## src/rtl/ulas_pkg.sv

```systemverilog
// Shared definitions for the multi-cycle ALU: opcodes, FSM states and
// small decode helpers used by the top level and the iterative unit.
package ulas_pkg;

  // Operation codes carried on aluop.
  localparam logic [4:0] OP_ADD = 5'b00001;
  localparam logic [4:0] OP_SUB = 5'b00010;
  localparam logic [4:0] OP_AND = 5'b00011;
  localparam logic [4:0] OP_OR  = 5'b00100;
  localparam logic [4:0] OP_NOT = 5'b00101;
  localparam logic [4:0] OP_XOR = 5'b00110;
  localparam logic [4:0] OP_SLL = 5'b00111;
  localparam logic [4:0] OP_SRL = 5'b01000;
  localparam logic [4:0] OP_LT  = 5'b01001;
  localparam logic [4:0] OP_GT  = 5'b01010;
  localparam logic [4:0] OP_EQ  = 5'b01011;
  localparam logic [4:0] OP_NE  = 5'b01100;
  localparam logic [4:0] OP_LE  = 5'b01101;
  localparam logic [4:0] OP_GE  = 5'b01110;
  localparam logic [4:0] OP_LUI = 5'b01111;
  localparam logic [4:0] OP_MUL = 5'b10000;
  localparam logic [4:0] OP_DIV = 5'b10001;
  localparam logic [4:0] OP_REM = 5'b10010;

  // Mode select for the iterative multiply/divide unit.
  localparam logic MODE_MUL = 1'b0;
  localparam logic MODE_DIV = 1'b1;

  // Control FSM states.
  typedef enum logic [1:0] {
    IDLE = 2'd0,
    MUL  = 2'd1,
    DIV  = 2'd2,
    DONE = 2'd3
  } state_e;

  // True for the two opcodes served by the restoring divider.
  function automatic logic is_divide(input logic [4:0] op);
    return (op == OP_DIV) || (op == OP_REM);
  endfunction

  // True for opcodes that need the iterative unit at all.
  function automatic logic is_iterative(input logic [4:0] op);
    return (op == OP_MUL) || is_divide(op);
  endfunction

endpackage

```

## src/rtl/ulas_iter_muldiv.sv

```systemverilog
// Iterative shift-add multiplier and restoring divider, one bit per cycle.
// The first iteration is folded into the start cycle so that the result is
// ready (done pulse) WIDTH-1 cycles after start.
module ulas_iter_muldiv
  import ulas_pkg::*;
#(
  parameter int WIDTH = 32
) (
  input  logic             clk,
  input  logic             rst_n,
  input  logic             start,
  input  logic             mode,
  input  logic [WIDTH-1:0] a,
  input  logic [WIDTH-1:0] b,
  output logic             done,
  output logic [WIDTH-1:0] product_lo,
  output logic [WIDTH-1:0] quotient,
  output logic [WIDTH-1:0] remainder
);

  localparam int CW = $clog2(WIDTH);
  // Counter value at which the final iteration is being performed.
  localparam logic [CW-1:0] LAST_CNT = CW'(WIDTH - 2);

  logic             busy_r;
  logic             done_r;
  logic [CW-1:0]    cnt_r;
  logic             mode_r;

  // Multiply state: accumulator, shifted multiplicand, shifted multiplier.
  logic [WIDTH-1:0] acc_r;
  logic [WIDTH-1:0] mcand_r;
  logic [WIDTH-1:0] mplier_r;

  // Divide state: partial remainder (one guard bit), dividend/quotient, divisor.
  logic [WIDTH:0]   rem_r;
  logic [WIDTH-1:0] quo_r;
  logic [WIDTH-1:0] dvsr_r;

  // Sources of the current iteration: fresh operands on start, else registers.
  logic             step_mul_s;
  logic [WIDTH-1:0] src_acc_s;
  logic [WIDTH-1:0] src_mcand_s;
  logic [WIDTH-1:0] src_mplier_s;
  logic [WIDTH:0]   src_rem_s;
  logic [WIDTH-1:0] src_quo_s;
  logic [WIDTH-1:0] src_dvsr_s;

  // Results of one iteration.
  logic [WIDTH-1:0] acc_nxt_s;
  logic [WIDTH-1:0] mcand_nxt_s;
  logic [WIDTH-1:0] mplier_nxt_s;
  logic [WIDTH:0]   rem_shift_s;
  logic [WIDTH:0]   rem_diff_s;
  logic [WIDTH:0]   rem_nxt_s;
  logic [WIDTH-1:0] quo_nxt_s;

  // Select iteration inputs: start cycle seeds from the operand ports.
  always_comb begin
    if (start) begin
      step_mul_s   = (mode == MODE_MUL);
      src_acc_s    = '0;
      src_mcand_s  = a;
      src_mplier_s = b;
      src_rem_s    = '0;
      src_quo_s    = a;
      src_dvsr_s   = b;
    end else begin
      step_mul_s   = (mode_r == MODE_MUL);
      src_acc_s    = acc_r;
      src_mcand_s  = mcand_r;
      src_mplier_s = mplier_r;
      src_rem_s    = rem_r;
      src_quo_s    = quo_r;
      src_dvsr_s   = dvsr_r;
    end
  end

  // One shift-add step: add the multiplicand when the multiplier LSB is set.
  always_comb begin
    if (src_mplier_s[0]) begin
      acc_nxt_s = src_acc_s + src_mcand_s;
    end else begin
      acc_nxt_s = src_acc_s;
    end
    mcand_nxt_s  = src_mcand_s << 1;
    mplier_nxt_s = src_mplier_s >> 1;
  end

  // One restoring step: shift in the next dividend bit, subtract if it fits.
  always_comb begin
    rem_shift_s = {src_rem_s[WIDTH-1:0], src_quo_s[WIDTH-1]};
    rem_diff_s  = rem_shift_s - {1'b0, src_dvsr_s};
    if (rem_diff_s[WIDTH] == 1'b0) begin
      rem_nxt_s = rem_diff_s;
      quo_nxt_s = {src_quo_s[WIDTH-2:0], 1'b1};
    end else begin
      rem_nxt_s = rem_shift_s;
      quo_nxt_s = {src_quo_s[WIDTH-2:0], 1'b0};
    end
  end

  // Iteration control and datapath registers.
  always_ff @(posedge clk or negedge rst_n) begin
    if (!rst_n) begin
      busy_r   <= 1'b0;
      done_r   <= 1'b0;
      cnt_r    <= '0;
      mode_r   <= MODE_MUL;
      acc_r    <= '0;
      mcand_r  <= '0;
      mplier_r <= '0;
      rem_r    <= '0;
      quo_r    <= '0;
      dvsr_r   <= '0;
    end else if (start || busy_r) begin
      if (start) begin
        busy_r <= 1'b1;
        done_r <= 1'b0;
        cnt_r  <= '0;
        mode_r <= mode;
        dvsr_r <= b;
      end else begin
        cnt_r <= cnt_r + CW'(1);
        if (cnt_r == LAST_CNT) begin
          busy_r <= 1'b0;
          done_r <= 1'b1;
        end else begin
          done_r <= 1'b0;
        end
      end
      if (step_mul_s) begin
        acc_r    <= acc_nxt_s;
        mcand_r  <= mcand_nxt_s;
        mplier_r <= mplier_nxt_s;
      end else begin
        rem_r <= rem_nxt_s;
        quo_r <= quo_nxt_s;
      end
    end else begin
      done_r <= 1'b0;
    end
  end

  assign done       = done_r;
  assign product_lo = acc_r;
  assign quotient   = quo_r;
  assign remainder  = rem_r[WIDTH-1:0];

endmodule

```

## src/rtl/ulas_mc.sv

```systemverilog
// Multi-cycle ALU with valid/ready handshakes on operands and results.
// Operands are captured on accept and decoded one cycle later, so every
// result (single-cycle or iterative) lands in registered outputs.
module ulas_mc
  import ulas_pkg::*;
#(
  parameter int WIDTH = 32,
  parameter int SHW   = $clog2(WIDTH)
) (
  input  logic             clk,
  input  logic             rst_n,
  input  logic             in_valid,
  output logic             in_ready,
  input  logic [WIDTH-1:0] op1,
  input  logic [WIDTH-1:0] op2,
  input  logic [SHW-1:0]   smt,
  input  logic [4:0]       aluop,
  output logic             out_valid,
  input  logic             out_ready,
  output logic [WIDTH-1:0] r1,
  output logic             uf
);

  state_e           state_r;
  logic             go_r;
  logic             in_ready_r;
  logic             out_valid_r;
  logic [WIDTH-1:0] r1_r;
  logic             uf_r;

  logic [WIDTH-1:0] op1_r;
  logic [WIDTH-1:0] op2_r;
  logic [SHW-1:0]   smt_r;
  logic [4:0]       aluop_r;

  logic [WIDTH-1:0] sum_s;
  logic [WIDTH-1:0] dif_s;
  logic [WIDTH-1:0] alu_r1_s;
  logic             alu_uf_s;
  logic             div_zero_s;
  logic             start_s;
  logic             mode_s;

  logic             md_done_s;
  logic [WIDTH-1:0] md_prod_s;
  logic [WIDTH-1:0] md_quo_s;
  logic [WIDTH-1:0] md_rem_s;

  assign sum_s      = op1_r + op2_r;
  assign dif_s      = op1_r - op2_r;
  assign div_zero_s = (op2_r == '0);
  assign mode_s     = (aluop_r == OP_MUL) ? MODE_MUL : MODE_DIV;
  // Launch the iterative unit in the decode cycle, unless dividing by zero.
  assign start_s    = (state_r == IDLE) && go_r &&
                      ((aluop_r == OP_MUL) || (is_divide(aluop_r) && !div_zero_s));

  ulas_iter_muldiv #(
    .WIDTH (WIDTH)
  ) u_iter (
    .clk        (clk),
    .rst_n      (rst_n),
    .start      (start_s),
    .mode       (mode_s),
    .a          (op1_r),
    .b          (op2_r),
    .done       (md_done_s),
    .product_lo (md_prod_s),
    .quotient   (md_quo_s),
    .remainder  (md_rem_s)
  );

  // Single-cycle datapath and flag rules on the captured operands.
  always_comb begin
    alu_r1_s = '0;
    alu_uf_s = 1'b0;
    case (aluop_r)
      OP_ADD: begin
        alu_r1_s = sum_s;
        alu_uf_s = (op1_r[WIDTH-1] == op2_r[WIDTH-1]) && (sum_s[WIDTH-1] != op1_r[WIDTH-1]);
      end
      OP_SUB: begin
        alu_r1_s = dif_s;
        alu_uf_s = (op1_r[WIDTH-1] != op2_r[WIDTH-1]) && (dif_s[WIDTH-1] != op1_r[WIDTH-1]);
      end
      OP_AND:  alu_r1_s = op1_r & op2_r;
      OP_OR:   alu_r1_s = op1_r | op2_r;
      OP_NOT:  alu_r1_s = ~op1_r;
      OP_XOR:  alu_r1_s = op1_r ^ op2_r;
      OP_SLL:  alu_r1_s = op1_r << smt_r;
      OP_SRL:  alu_r1_s = op1_r >> smt_r;
      OP_LT:   alu_uf_s = (op1_r <  op2_r);
      OP_GT:   alu_uf_s = (op1_r >  op2_r);
      OP_EQ:   alu_uf_s = (op1_r == op2_r);
      OP_NE:   alu_uf_s = (op1_r != op2_r);
      OP_LE:   alu_uf_s = (op1_r <= op2_r);
      OP_GE:   alu_uf_s = (op1_r >= op2_r);
      OP_LUI:  alu_r1_s = op2_r << (WIDTH / 2);
      default: alu_r1_s = op2_r;
    endcase
  end

  // Control FSM with operand capture and registered handshake/result outputs.
  always_ff @(posedge clk or negedge rst_n) begin
    if (!rst_n) begin
      state_r     <= IDLE;
      go_r        <= 1'b0;
      in_ready_r  <= 1'b1;
      out_valid_r <= 1'b0;
      r1_r        <= '0;
      uf_r        <= 1'b0;
      op1_r       <= '0;
      op2_r       <= '0;
      smt_r       <= '0;
      aluop_r     <= 5'b00000;
    end else begin
      case (state_r)
        IDLE: begin
          if (go_r) begin
            // Decode cycle for the bundle captured on the previous edge.
            go_r <= 1'b0;
            if (aluop_r == OP_MUL) begin
              state_r <= MUL;
            end else if (is_divide(aluop_r)) begin
              if (div_zero_s) begin
                r1_r        <= (aluop_r == OP_DIV) ? {WIDTH{1'b1}} : op1_r;
                uf_r        <= 1'b1;
                out_valid_r <= 1'b1;
                state_r     <= DONE;
              end else begin
                state_r <= DIV;
              end
            end else begin
              r1_r        <= alu_r1_s;
              uf_r        <= alu_uf_s;
              out_valid_r <= 1'b1;
              state_r     <= DONE;
            end
          end else if (in_valid && in_ready_r) begin
            op1_r      <= op1;
            op2_r      <= op2;
            smt_r      <= smt;
            aluop_r    <= aluop;
            go_r       <= 1'b1;
            in_ready_r <= 1'b0;
          end else begin
            in_ready_r <= 1'b1;
          end
        end
        MUL: begin
          if (md_done_s) begin
            r1_r        <= md_prod_s;
            uf_r        <= 1'b0;
            out_valid_r <= 1'b1;
            state_r     <= DONE;
          end else begin
            state_r <= MUL;
          end
        end
        DIV: begin
          if (md_done_s) begin
            r1_r        <= (aluop_r == OP_DIV) ? md_quo_s : md_rem_s;
            uf_r        <= 1'b0;
            out_valid_r <= 1'b1;
            state_r     <= DONE;
          end else begin
            state_r <= DIV;
          end
        end
        DONE: begin
          if (out_ready) begin
            out_valid_r <= 1'b0;
            in_ready_r  <= 1'b1;
            state_r     <= IDLE;
          end else begin
            state_r <= DONE;
          end
        end
        default: begin
          state_r     <= IDLE;
          go_r        <= 1'b0;
          in_ready_r  <= 1'b1;
          out_valid_r <= 1'b0;
        end
      endcase
    end
  end

  assign in_ready  = in_ready_r;
  assign out_valid = out_valid_r;
  assign r1        = r1_r;
  assign uf        = uf_r;

endmodule
```

## config.mk

```make
export PLATFORM = asap7
export DESIGN_NAME = ulas_mc
export DESIGN_NICKNAME = d
export VERILOG_FILES = /design/src/rtl/ulas_pkg.sv /design/src/rtl/ulas_iter_muldiv.sv /design/src/rtl/ulas_mc.sv
export SDC_FILE = /design/constraint.sdc
export NUM_CORES = 1
export LEC_CHECK = 0
export BUFFER_PORTS_ARGS = -buffer_cell BUFx2_ASAP7_75t_R
export CAP_MARGIN = 25
export CORE_MARGIN = 1
export CORE_UTILIZATION = 55
export CORNER = BC
export DETAILED_ROUTE_END_ITERATION = 6
export PLACE_DENSITY = 0.82
export SYNTH_ARGS = -nofsm -noshare
export SYNTH_HDL_FRONTEND = slang
export SYNTH_SLANG_ARGS = --single-unit
```

## constraint.sdc

```tcl
# times in ps, capacitances in fF
create_clock -name clk -period 1080 [get_ports clk]
set_clock_uncertainty 20 [all_clocks]
set_input_delay 162 -clock clk [delete_from_list [all_inputs] [get_ports clk]]
set_output_delay 162 -clock clk [all_outputs]
set_load 5 [all_outputs]
```

==> results of run 1 <==
==> registers in the layout, summed over array words and instances, names as in the netlist <==
signal / flops
op1_r: 32
smt_r: 5
u_iter.mcand_r: 31
u_iter.rem_r: 32
u_iter.mode_r: 1
go_r: 1
uf: 1
u_iter.cnt_r: 5
op2_r: 32
in_ready: 1
u_iter.busy_r: 1
u_iter.mplier_r: 31
state_r: 2
out_valid: 1
u_iter.product_lo: 32
u_iter.dvsr_r: 32
u_iter.done: 1
u_iter.quotient: 32
aluop_r: 5
r1: 32
==> worst max-delay path by stage <==
stage	start	endpoint	slack (ps)	cells after the start
floorplan	aluop_r[0]	u_iter.rem_r[28]	674	15
global placement	aluop_r[4]	u_iter.rem_r[18]	384	13
detailed placement	aluop_r[4]	u_iter.rem_r[18]	375	13
CTS	op2_r[8]	u_iter.rem_r[18]	368	13
global route	aluop_r[4]	u_iter.rem_r[0]	347	13
finish	aluop_r[4]	u_iter.rem_r[0]	355	13
==> worst reg2reg max path, stage by stage, from the launching register on <==
cell,delay [ps]
DFFASRHQNx1_ASAP7_75t_R,75
INVx1_ASAP7_75t_R,27
AND5x1_ASAP7_75t_R,37
OR5x2_ASAP7_75t_R,95
NAND2x2_ASAP7_75t_R,107
BUFx3_ASAP7_75t_R,92
NAND2x1_ASAP7_75t_R,41
OA21x2_ASAP7_75t_R,25
OA21x2_ASAP7_75t_R,17
OA21x2_ASAP7_75t_R,17
OA31x2_ASAP7_75t_R,24
XNOR2x1_ASAP7_75t_R,62
OR4x1_ASAP7_75t_R,50
OA211x2_ASAP7_75t_R,28
==> kinds of logic (layout without fill, tap and decap cells) <==
family,count (synthesis),after routing
xor gates and xnor gates,194,194
and+or+nand+nor,1093,1093
other,1,310
adders and majority gates,85,85
buffers and inverters,516,389
AOI/OAI and AO/OA,1384,1384
DFF,310,310
==> cell type report <==
type | instances | area share [%]
clock buffers | 24 | 1.35
repair buffers | 140 | 2.49
flip-flops and latches | 310 | 25.4
clock inverters | 8 | 0.214
tie cells | 310 | 2.93
inverters | 217 | 2.06
multi-input cells | 2756 | 63.9
well taps | 263 | 1.66
==> cell usage after synthesis (143+ instances only) <==
cell type                  n  area [um2]
NOR2x1_ASAP7_75t_R       154        13.5
NAND2x1_ASAP7_75t_R      165        14.4
AOI21x1_ASAP7_75t_R      143        16.7
AO21x1_ASAP7_75t_R       478        41.8
DFFASRHQNx1_ASAP7_75t_R  310         118
INVx1_ASAP7_75t_R        216        9.45
AND3x1_ASAP7_75t_R       157        13.7
BUFx2_ASAP7_75t_R        268        19.5
OA211x2_ASAP7_75t_R      158        18.4
AND2x2_ASAP7_75t_R       258        22.6
XNOR2x2_ASAP7_75t_R      145        23.3
OA21x2_ASAP7_75t_R       247        25.2
==> where the power goes <==
| part | leakage, nW | total, mW | internal (mW) | switching (mW) |
|---|---|---|---|---|
| logic | 223 | 4.24 | 2.19 | 2.05 |
| clock network | 6.77 | 0.333 | 0.166 | 0.167 |
| registers | 35.2 | 1.14 | 0.693 | 0.450 |
==> per-layer routing <==
| layer | share of wire, % | routed length, um | vias up | GRT usage (%) |
|---|---|---|---|---|
| M3 | 44 | 6110 | 4742 | 31.5 |
| M1 | - | - | 12800 | - |
| M5 | 4.7 | 652 | 80 | 4.67 |
| M6 | 0.59 | 82 | 2 | 0.436 |
| M2 | 29 | 4030 | 20100 | 39.4 |
| M4 | 21 | 2910 | 532 | 8.40 |
| M7 | 0.015 | 2 | - | 0 |
==> impl_table.tex, run 1 <==
\begin{tabular}{lr}
\hline
Metric & Value \\
\hline
\multicolumn{2}{l}{\textbf{Outcome}} \\
Run status & finished clean \\
\multicolumn{2}{l}{\textbf{Floorplan}} \\
Top-level I/O count & 113 \\
Num rows & 105 \\
Floorplan die height & 30.5 um \\
Die ar. & 927 um2 \\
Initial Utilization & 55.3\% \\
Die W & 30.5 um \\
Core area & 805 um2 \\
\multicolumn{2}{l}{\textbf{Route}} \\
Overall via count from detail\_route & 38.3k \\
1st-iter DRT viols & 1397 \\
Total wirelength of the detailed-routed design & 13800 um \\
DRC viols & 0 \\
Drt pass-1 iters & 5 \\
Avg WL per Cell & 3.42 um \\
Post-route antenna net violation count & 0 \\
Via density per instance & 9.50 \\
\multicolumn{2}{l}{\textbf{CTS}} \\
Count of buffers added by post-CTS timing repair for setup & 0 \\
Buffer type at the clock tree root & BUFx8\_ASAP7\_75t\_R \\
Number of buffers created by CTS & 19 \\
Cts-stage hold buffer count & 0 \\
Clock tree from TritonCTS & done \\
CTS sink count & 310 \\
Clock transition at the registers of the reported paths & 14 ps \\
Post\_cts resized & 0 \\
Largest buffer count on any clock path & 3 \\
Clock latency reported for the late side of the worst-skew pair & 74 ps \\
CTS H-Tree Depth & 1 \\
\multicolumn{2}{l}{\textbf{Setup path}} \\
Worst reg2reg setup slack & 355 ps \\
Category of the worst setup path capture point & flop \\
Cell with the largest stage delay on the worst path & NAND2x2\_ASAP7\_75t\_R \\
Crit path DAT & 769 ps \\
Chain of cells forming the critical path & INVx1 -> AND5x1 -> OR5x2 -> NAND2x2 -> BUFx3 -> NAND2x1 -> OA21x2 -> OA21x2 -> OA21x2 -> OA31x2 -> XNOR2x1 -> OR4x1 -> OA211x2 \\
FF-to-FF Start & aluop\_r[4] \\
Startpoint kind of the worst setup timing path & flop \\
Required time of the worst setup path & 1123 ps \\
End of the worst register-to-register path & u\_iter.rem\_r[0] \\
WP buf/inv & 2 \\
Worst reg-to-reg path cell count & 13 \\
CP most frequent cell & OA21x2\_ASAP7\_75t\_R \\
Largest fanout on the critical path & 56 \\
CP delay by family, top & simple AND/OR/NAND/NOR gates \\
Kind of critical path & flop to flop \\
Largest stage delay on the critical path & 102 ps \\
\multicolumn{2}{l}{\textbf{Synth}} \\
Library cells used by synthesis & 48 \\
Share of synthesized cell area in and, or, nand and nor gates & 22.0\% \\
Post-synthesis xor/xnor area fraction & 7.00\% \\
Main combinational cell family by area after synthesis & compound AO/OA/AOI/OAI gates \\
Share of flip-flops with an asynchronous set or reset after synthesis & 100\% \\
Adder-Cell Fraction of Synth Area & 2.52\% \\
Complex-gate fraction of the synthesized area & 34.8\% \\
Combined area of all synthesized cells & 445 um2 \\
Post-synthesis area per instance & 0.124 um2 \\
YS warnings & 1 \\
Cell count after synthesis & 3583 \\
Commonest register cell after synthesis & DFFASRHQNx1\_ASAP7\_75t\_R \\
Share of synthesized area occupied by flip-flops and latches & 26.4\% \\
Register bit count reported by yosys & 310 \\
\multicolumn{2}{l}{\textbf{Flow run}} \\
MaxCap Viol Count & 0 \\
\multicolumn{2}{l}{\textbf{Global routing}} \\
Grt total ovfl & 0 \\
Via count of the first global-routing pass & 31.2k \\
Global Route Usage Sum & 17.1\% \\
Largest net degree at the start of global routing & 107 \\
First-pass GRT wire length & 19500 um \\
\multicolumn{2}{l}{\textbf{STA}} \\
RSZ-0062 raised after global routing & false \\
Final period util & 67.2\% \\
Final-report max-slew violation count & 0 \\
Number of failing hold endpoints at the final stage & 0 \\
Slew margin rel. & 20.3\% \\
Shortest clock period the worst path allows after layout & 725 ps \\
Slew at the pin closest to its max-slew limit & 255 ps \\
Setup tns final & 0 ps \\
Final setup slack of the worst path & 355 ps \\
Number of endpoints failing setup at the final stage & 0 \\
Achievable frequency & 1380 MHz \\
Hold Worst Slack & 19.9 ps \\
\multicolumn{2}{l}{\textbf{Layout}} \\
Most common cell after layout, fill and taps aside & AO21x1\_ASAP7\_75t\_R \\
Total non-filler cell area in the finished layout & 463 um2 \\
Post-layout net count & 3833 \\
Antenna Cells & 0 \\
Count of filler cells inserted in the layout & 4217 \\
Post-route core utilization & 57.4\% \\
Count of placed standard cells in the final layout, fillers left out & 4028 \\
Layout cell share with drive strength beyond 1 & 35.3\% \\
Register Area & 118 um2 \\
Top library cells by usage in the layout, fill and taps aside & AO21x1\_ASAP7\_75t\_R (476), DFFASRHQNx1\_ASAP7\_75t\_R (310), TIEHIx1\_ASAP7\_75t\_R (310) \\
Multi-input gate area & 296 um2 \\
Area delta synth->final & 3.88\% \\
\multicolumn{2}{l}{\textbf{Hold path}} \\
Hold-critical path endpoint & u\_iter.mplier\_r[9] \\
Beginning of the worst hold path & u\_iter.mplier\_r[9] \\
Number of stages on the worst hold path & 1 \\
Class of the tightest hold or removal check & flop to flop \\
\multicolumn{2}{l}{\textbf{Power and ir drop}} \\
Leakage power & 265 nW \\
IR drop worst, VDD & 3720 uV \\
PnR Total Power & 5.72 mW \\
PwrDens & 12400 mW/mm2 \\
\multicolumn{2}{l}{\textbf{Placed design}} \\
Cells after DPL & 3993 \\
Placed wire-length estimate & 10300 um \\
Cell area after placement & 454 um2 \\
Number of I/O port buffers & 112 \\
Routability Congestion & 0.714 \\
Place WS & 375 ps \\
\hline
\end{tabular}
No activity file was read; power rests on OpenSTA's default activity.
==> run 2, diff against run 1 <==
==> constraint.sdc (replaced) <==
# times in ps, capacitances in fF
create_clock -name clk -period 725 [get_ports clk]
set_clock_uncertainty 20 [all_clocks]
set_input_delay 108.75 -clock clk [delete_from_list [all_inputs] [get_ports clk]]
set_output_delay 108.75 -clock clk [all_outputs]
set_load 5 [all_outputs]
==> impl_table.tex, run 2 (synthesized netlist as in run 1, its figures left out) <==
\begin{tabular}{lr}
\hline
Metric & Value \\
\hline
\multicolumn{2}{l}{\textbf{Outcome}} \\
Run status & finished clean \\
\multicolumn{2}{l}{\textbf{STA}} \\
Slew at the pin closest to its max-slew limit & 231 ps \\
Slew margin rel. & 27.7\% \\
Number of endpoints failing setup at the final stage & 0 \\
Shortest clock period the worst path allows after layout & 632 ps \\
RSZ-0062 raised after global routing & false \\
Setup tns final & 0 ps \\
Final-report max-slew violation count & 0 \\
Final period util & 87.1\% \\
Number of failing hold endpoints at the final stage & 0 \\
Achievable frequency & 1580 MHz \\
\multicolumn{2}{l}{\textbf{Placed design}} \\
Number of I/O port buffers & 112 \\
Routability Congestion & 0.740 \\
Placed wire-length estimate & 10000 um \\
Cells after DPL & 4016 \\
\multicolumn{2}{l}{\textbf{Power and ir drop}} \\
PwrDens & 18400 mW/mm2 \\
Leakage power & 266 nW \\
IR drop worst, VDD & 5460 uV \\
\multicolumn{2}{l}{\textbf{Route}} \\
Total wirelength of the detailed-routed design & 13400 um \\
Drt pass-1 iters & 5 \\
Top layer used by detailed routing & M7 \\
M3 wire len & 6130 um \\
DRC viols & 0 \\
Post-route antenna net violation count & 0 \\
Avg WL per Cell & 3.32 um \\
Detailed-routing wirelength on M2 & 3850 um \\
Via density per instance & 9.34 \\
M4 routed wirelength & 2810 um \\
Overall via count from detail\_route & 37.8k \\
1st-iter DRT viols & 1553 \\
\multicolumn{2}{l}{\textbf{Hold path}} \\
Class of the tightest hold or removal check & flop to flop \\
\multicolumn{2}{l}{\textbf{Floorplan}} \\
Core area & 805 um2 \\
Num rows & 105 \\
Floorplan die height & 30.5 um \\
Die ar. & 927 um2 \\
Initial Utilization & 55.3\% \\
Die W & 30.5 um \\
Top-level I/O count & 113 \\
\multicolumn{2}{l}{\textbf{Global routing}} \\
First-pass GRT wire length & 19300 um \\
Global Route Usage Sum & 16.8\% \\
Grt total ovfl & 0 \\
Via count of the first global-routing pass & 31.4k \\
Largest net degree at the start of global routing & 113 \\
\multicolumn{2}{l}{\textbf{Setup path}} \\
Largest stage delay on the critical path & 79 ps \\
Kind of critical path & flop to flop \\
Required time of the worst setup path & 767 ps \\
Crit path DAT & 674 ps \\
CP most frequent cell & AO21x1\_ASAP7\_75t\_R \\
Startpoint kind of the worst setup timing path & flop \\
Cell with the largest stage delay on the worst path & NAND2x2\_ASAP7\_75t\_R \\
Category of the worst setup path capture point & flop \\
Largest fanout on the critical path & 76 \\
Chain of cells forming the critical path & INVx1 -> AND5x1 -> OR5x2 -> NAND2x2 -> BUFx6f -> AO21x1 -> AO21x2 -> BUFx3 -> AOI211x1 -> AO21x1 \\
\multicolumn{2}{l}{\textbf{CTS}} \\
Clock transition at the registers of the reported paths & 16 ps \\
CTS sink count & 310 \\
CTS H-Tree Depth & 1 \\
Cts-stage hold buffer count & 0 \\
Largest buffer count on any clock path & 3 \\
Post\_cts resized & 0 \\
Clock latency reported for the late side of the worst-skew pair & 73 ps \\
Number of buffers created by CTS & 18 \\
Clock tree from TritonCTS & done \\
Buffer type at the clock tree root & BUFx8\_ASAP7\_75t\_R \\
Count of buffers added by post-CTS timing repair for setup & 0 \\
\multicolumn{2}{l}{\textbf{Flow run}} \\
MaxCap Viol Count & 0 \\
\multicolumn{2}{l}{\textbf{Layout}} \\
Area delta synth->final & 4.26\% \\
Post-layout net count & 3852 \\
Count of placed standard cells in the final layout, fillers left out & 4048 \\
Layout cell share with drive strength beyond 1 & 35.6\% \\
Most common cell after layout, fill and taps aside & AO21x1\_ASAP7\_75t\_R \\
Antenna Cells & 0 \\
Top library cells by usage in the layout, fill and taps aside & AO21x1\_ASAP7\_75t\_R (476), DFFASRHQNx1\_ASAP7\_75t\_R (310), TIEHIx1\_ASAP7\_75t\_R (310) \\
\hline
\end{tabular}
## run 2: cell types whose count changed in the layout (fill, tap and decap cells not counted), sizes merged
cell / delta
BUF: +24
INV: -4
## run 2: per-stage QoR
step                      instance area (um2)  hold WS (ps)  worst slack [ps]  power (mW)  utilization (%)
after CTS                                 464          19.4               117        8.35             57.6
after global placement                    457          18.9               132        7.81             56.7
after detailed placement                  457          19.2               122        7.84             56.7
after global routing                      464          19.6              98.3        8.66             57.6
final                                     464          19.5              93.4        8.52             57.6
after floorplan                           459          17.2               319        7.05                -
## run 2: worst max-delay path, delay by kind of cell (launching register included)
| kind | cells | cell delay, ps |
|---|---|---|
| AO/OA/AOI/OAI | 4 | 137 |
| buffers and inverters | 3 | 120 |
| flip-flops | 1 | 74 |
| AND/OR/NAND/NOR | 3 | 192 |
## run 2: area by class of cell
class                   count  area [um2]
fillers                  4286         341
inverters                 217        9.52
multi-input cells        2756         296
flip-flops and latches    310         118
well taps                 263        7.67
clock buffers              28        6.84
clock inverters             4       0.656
repair buffers            160        12.9
tie cells                 310        13.6
## run 2: worst paths after layout
check | from | to | slack, ps | cells after the start
max | aluop_r[4] | u_iter.quotient[30] | 93 | 10
min | u_iter.mplier_r[9] | u_iter.mplier_r[9] | 19 | 1
max reg2reg | aluop_r[4] | u_iter.quotient[30] | 93 | 10
min reg2reg | u_iter.mplier_r[9] | u_iter.mplier_r[9] | 19 | 1
max in group asynchronous | rst_n | op2_r[18] | 485 | 2
min in group asynchronous | rst_n | u_iter.product_lo[24] | 31 | 1
## run 2: power by group
| group | switching (mW) | leakage, nW | internal (mW) |
|---|---|---|---|
| sequential | 0.593 | 35.2 | 1.03 |
| clock | 0.242 | 7.01 | 0.265 |
| combinational | 3.13 | 224 | 3.26 |
## run 2: metal layers
| metal | global-route usage, % | up-vias |
|---|---|---|
| M2 | 37.3 | 20100 |
| M6 | 0.255 | 6 |
| M3 | 31.9 | 4336 |
| M5 | 4.50 | 56 |
| M4 | 8.73 | 451 |
| M7 | 0.0539 | - |
| M1 | - | 12900 |
==> run 3, diff against run 2 <==
--- a/config.mk
+++ b/config.mk
@@ -12,6 +12,7 @@
 export CORNER = BC
 export DETAILED_ROUTE_END_ITERATION = 6
 export PLACE_DENSITY = 0.82
+export RECOVER_POWER = 25
 export SYNTH_ARGS = -nofsm -noshare
 export SYNTH_HDL_FRONTEND = slang
 export SYNTH_SLANG_ARGS = --single-unit
==> impl_table.tex, run 3 (synthesized netlist as in run 1, its figures left out) <==
\begin{tabular}{lr}
\hline
Metric & Value \\
\hline
\multicolumn{2}{l}{\textbf{Placed design}} \\
Number of I/O port buffers & 112 \\
Cells after DPL & 4016 \\
Routability Congestion & 0.740 \\
Placed wire-length estimate & 10000 um \\
\multicolumn{2}{l}{\textbf{Route}} \\
Via density per instance & 9.33 \\
DRC viols & 0 \\
Avg WL per Cell & 3.32 um \\
1st-iter DRT viols & 1519 \\
Total wirelength of the detailed-routed design & 13400 um \\
Overall via count from detail\_route & 37.8k \\
Drt pass-1 iters & 7 \\
Post-route antenna net violation count & 0 \\
\multicolumn{2}{l}{\textbf{CTS}} \\
Buffer type at the clock tree root & BUFx8\_ASAP7\_75t\_R \\
CTS H-Tree Depth & 1 \\
CTS sink count & 310 \\
Cts-stage hold buffer count & 0 \\
Post\_cts resized & 0 \\
Clock latency reported for the late side of the worst-skew pair & 72 ps \\
Clock transition at the registers of the reported paths & 15 ps \\
Largest buffer count on any clock path & 3 \\
Number of buffers created by CTS & 18 \\
Count of buffers added by post-CTS timing repair for setup & 0 \\
Clock tree from TritonCTS & done \\
\multicolumn{2}{l}{\textbf{Global routing}} \\
First-pass GRT wire length & 19300 um \\
Grt total ovfl & 0 \\
Global Route Usage Sum & 16.8\% \\
Via count of the first global-routing pass & 31.4k \\
Largest net degree at the start of global routing & 113 \\
\multicolumn{2}{l}{\textbf{Layout}} \\
Post-layout net count & 3852 \\
Area delta synth->final & 4.22\% \\
Multi-input gate area & 296 um2 \\
Register Area & 118 um2 \\
Antenna Cells & 0 \\
Count of placed standard cells in the final layout, fillers left out & 4048 \\
Count of filler cells inserted in the layout & 4287 \\
Layout cell share with drive strength beyond 1 & 35.6\% \\
Most common cell after layout, fill and taps aside & AO21x1\_ASAP7\_75t\_R \\
Top library cells by usage in the layout, fill and taps aside & AO21x1\_ASAP7\_75t\_R (476), DFFASRHQNx1\_ASAP7\_75t\_R (310), TIEHIx1\_ASAP7\_75t\_R (310) \\
\multicolumn{2}{l}{\textbf{Setup path}} \\
CP most frequent cell & AO21x1\_ASAP7\_75t\_R \\
Crit path DAT & 669 ps \\
Cell with the largest stage delay on the worst path & NAND2x2\_ASAP7\_75t\_R \\
WP buf/inv & 3 \\
Kind of critical path & flop to flop \\
Chain of cells forming the critical path & INVx1 -> AND5x1 -> OR5x2 -> NAND2x2 -> BUFx6f -> AO21x1 -> AO21x2 -> BUFx3 -> AOI211x1 -> AO21x1 \\
Startpoint kind of the worst setup timing path & flop \\
Largest fanout on the critical path & 76 \\
Required time of the worst setup path & 767 ps \\
CP delay by family, top & simple AND/OR/NAND/NOR gates \\
Largest stage delay on the critical path & 78 ps \\
Category of the worst setup path capture point & flop \\
\multicolumn{2}{l}{\textbf{STA}} \\
Number of failing hold endpoints at the final stage & 0 \\
Slew at the pin closest to its max-slew limit & 417 ps \\
Final period util & 86.6\% \\
Slew margin rel. & -30.2\% \\
Shortest clock period the worst path allows after layout & 628 ps \\
Setup tns final & 0 ps \\
Number of endpoints failing setup at the final stage & 0 \\
RSZ-0062 raised after global routing & false \\
Achievable frequency & 1590 MHz \\
Final-report max-slew violation count & 113 \\
\multicolumn{2}{l}{\textbf{Floorplan}} \\
Floorplan die height & 30.5 um \\
Die ar. & 927 um2 \\
Die W & 30.5 um \\
Top-level I/O count & 113 \\
Num rows & 105 \\
Initial Utilization & 55.3\% \\
Core area & 805 um2 \\
\multicolumn{2}{l}{\textbf{Outcome}} \\
Violated checks & capacitance limit, slew limit \\
Run status & finished, violations left \\
\multicolumn{2}{l}{\textbf{Flow run}} \\
MaxCap Viol Count & 1 \\
\multicolumn{2}{l}{\textbf{Power and ir drop}} \\
IR drop worst, VDD & 5450 uV \\
PwrDens & 18400 mW/mm2 \\
Leakage power & 266 nW \\
\multicolumn{2}{l}{\textbf{Hold path}} \\
Class of the tightest hold or removal check & flop to flop \\
\hline
\end{tabular}
==> run 3: cell count changes in the layout (fill, tap and decap cells not counted) <==
| cell | before | now |
|---|---|---|
| BUFx2_ASAP7_75t_R | 116 | 118 |
| BUFx6f_ASAP7_75t_R | 9 | 7 |
==> run 3: metrics by stage <==
step | total power, mW | setup WS (ps) | util, % | area, um2 | hold slack [ps]
floorplan | 7.05 | 319 | - | 459 | 17.2
global placement | 7.81 | 132 | 56.7 | 457 | 18.9
detailed placement | 7.84 | 122 | 56.7 | 457 | 19.2
CTS | 8.35 | 117 | 57.6 | 464 | 19.4
global route | 8.66 | 98.3 | 57.6 | 464 | 19.6
finish | 8.52 | 97.4 | 57.6 | 464 | 19.5
==> run 3: path summary, 6_finish.rpt <==
| check | start | to | slack (ps) | cells past startpoint |
|---|---|---|---|---|
| max | aluop_r[4] | u_iter.quotient[31] | 97 | 10 |
| min | u_iter.mplier_r[9] | u_iter.mplier_r[9] | 19 | 1 |
| max reg2reg | aluop_r[4] | u_iter.quotient[31] | 97 | 10 |
| min reg2reg | u_iter.mplier_r[9] | u_iter.mplier_r[9] | 19 | 1 |
| max in group asynchronous | rst_n | u_iter.mplier_r[4] | 357 | 2 |
| min in group asynchronous | rst_n | u_iter.product_lo[24] | 98 | 1 |
==> run 3: cell type report <==
type | instances | share of cell area (%)
multi-input combinational | 2756 | 63.7
sequential | 310 | 25.3
tie | 310 | 2.92
timing repair buffer | 160 | 2.75
inverter | 217 | 2.05
tap | 263 | 1.65
clock buffer | 28 | 1.47
clock inverter | 4 | 0.141
==> run 3: worst reg2reg max path, stage delays in order, from the launching register on <==
cell                     delay, ps
DFFASRHQNx1_ASAP7_75t_R         74
INVx1_ASAP7_75t_R               28
AND5x1_ASAP7_75t_R              37
OR5x2_ASAP7_75t_R               77
NAND2x2_ASAP7_75t_R             87
BUFx6f_ASAP7_75t_R              55
AO21x1_ASAP7_75t_R              72
AO21x2_ASAP7_75t_R              67
BUFx3_ASAP7_75t_R               59
AOI211x1_ASAP7_75t_R            24
AO21x1_ASAP7_75t_R              21
==> run 3: report_power, final <==
group	switching [mW]	total (mW)	internal [mW]
clock	0.242	0.507	0.265
combinational	3.12	6.39	3.26
sequential	0.591	1.62	1.03
==> run 3: metal layers <==
metal	vias up	share of wire (%)	routed length, um	GRT usage [%]
M2	20000	28	3810	37.3
M3	4350	46	6130	31.9
M4	458	21	2820	8.73
M7	-	0.089	12	0.0539
M5	78	4.4	587	4.50
M1	12900	-	-	-
M6	6	0.58	78	0.255
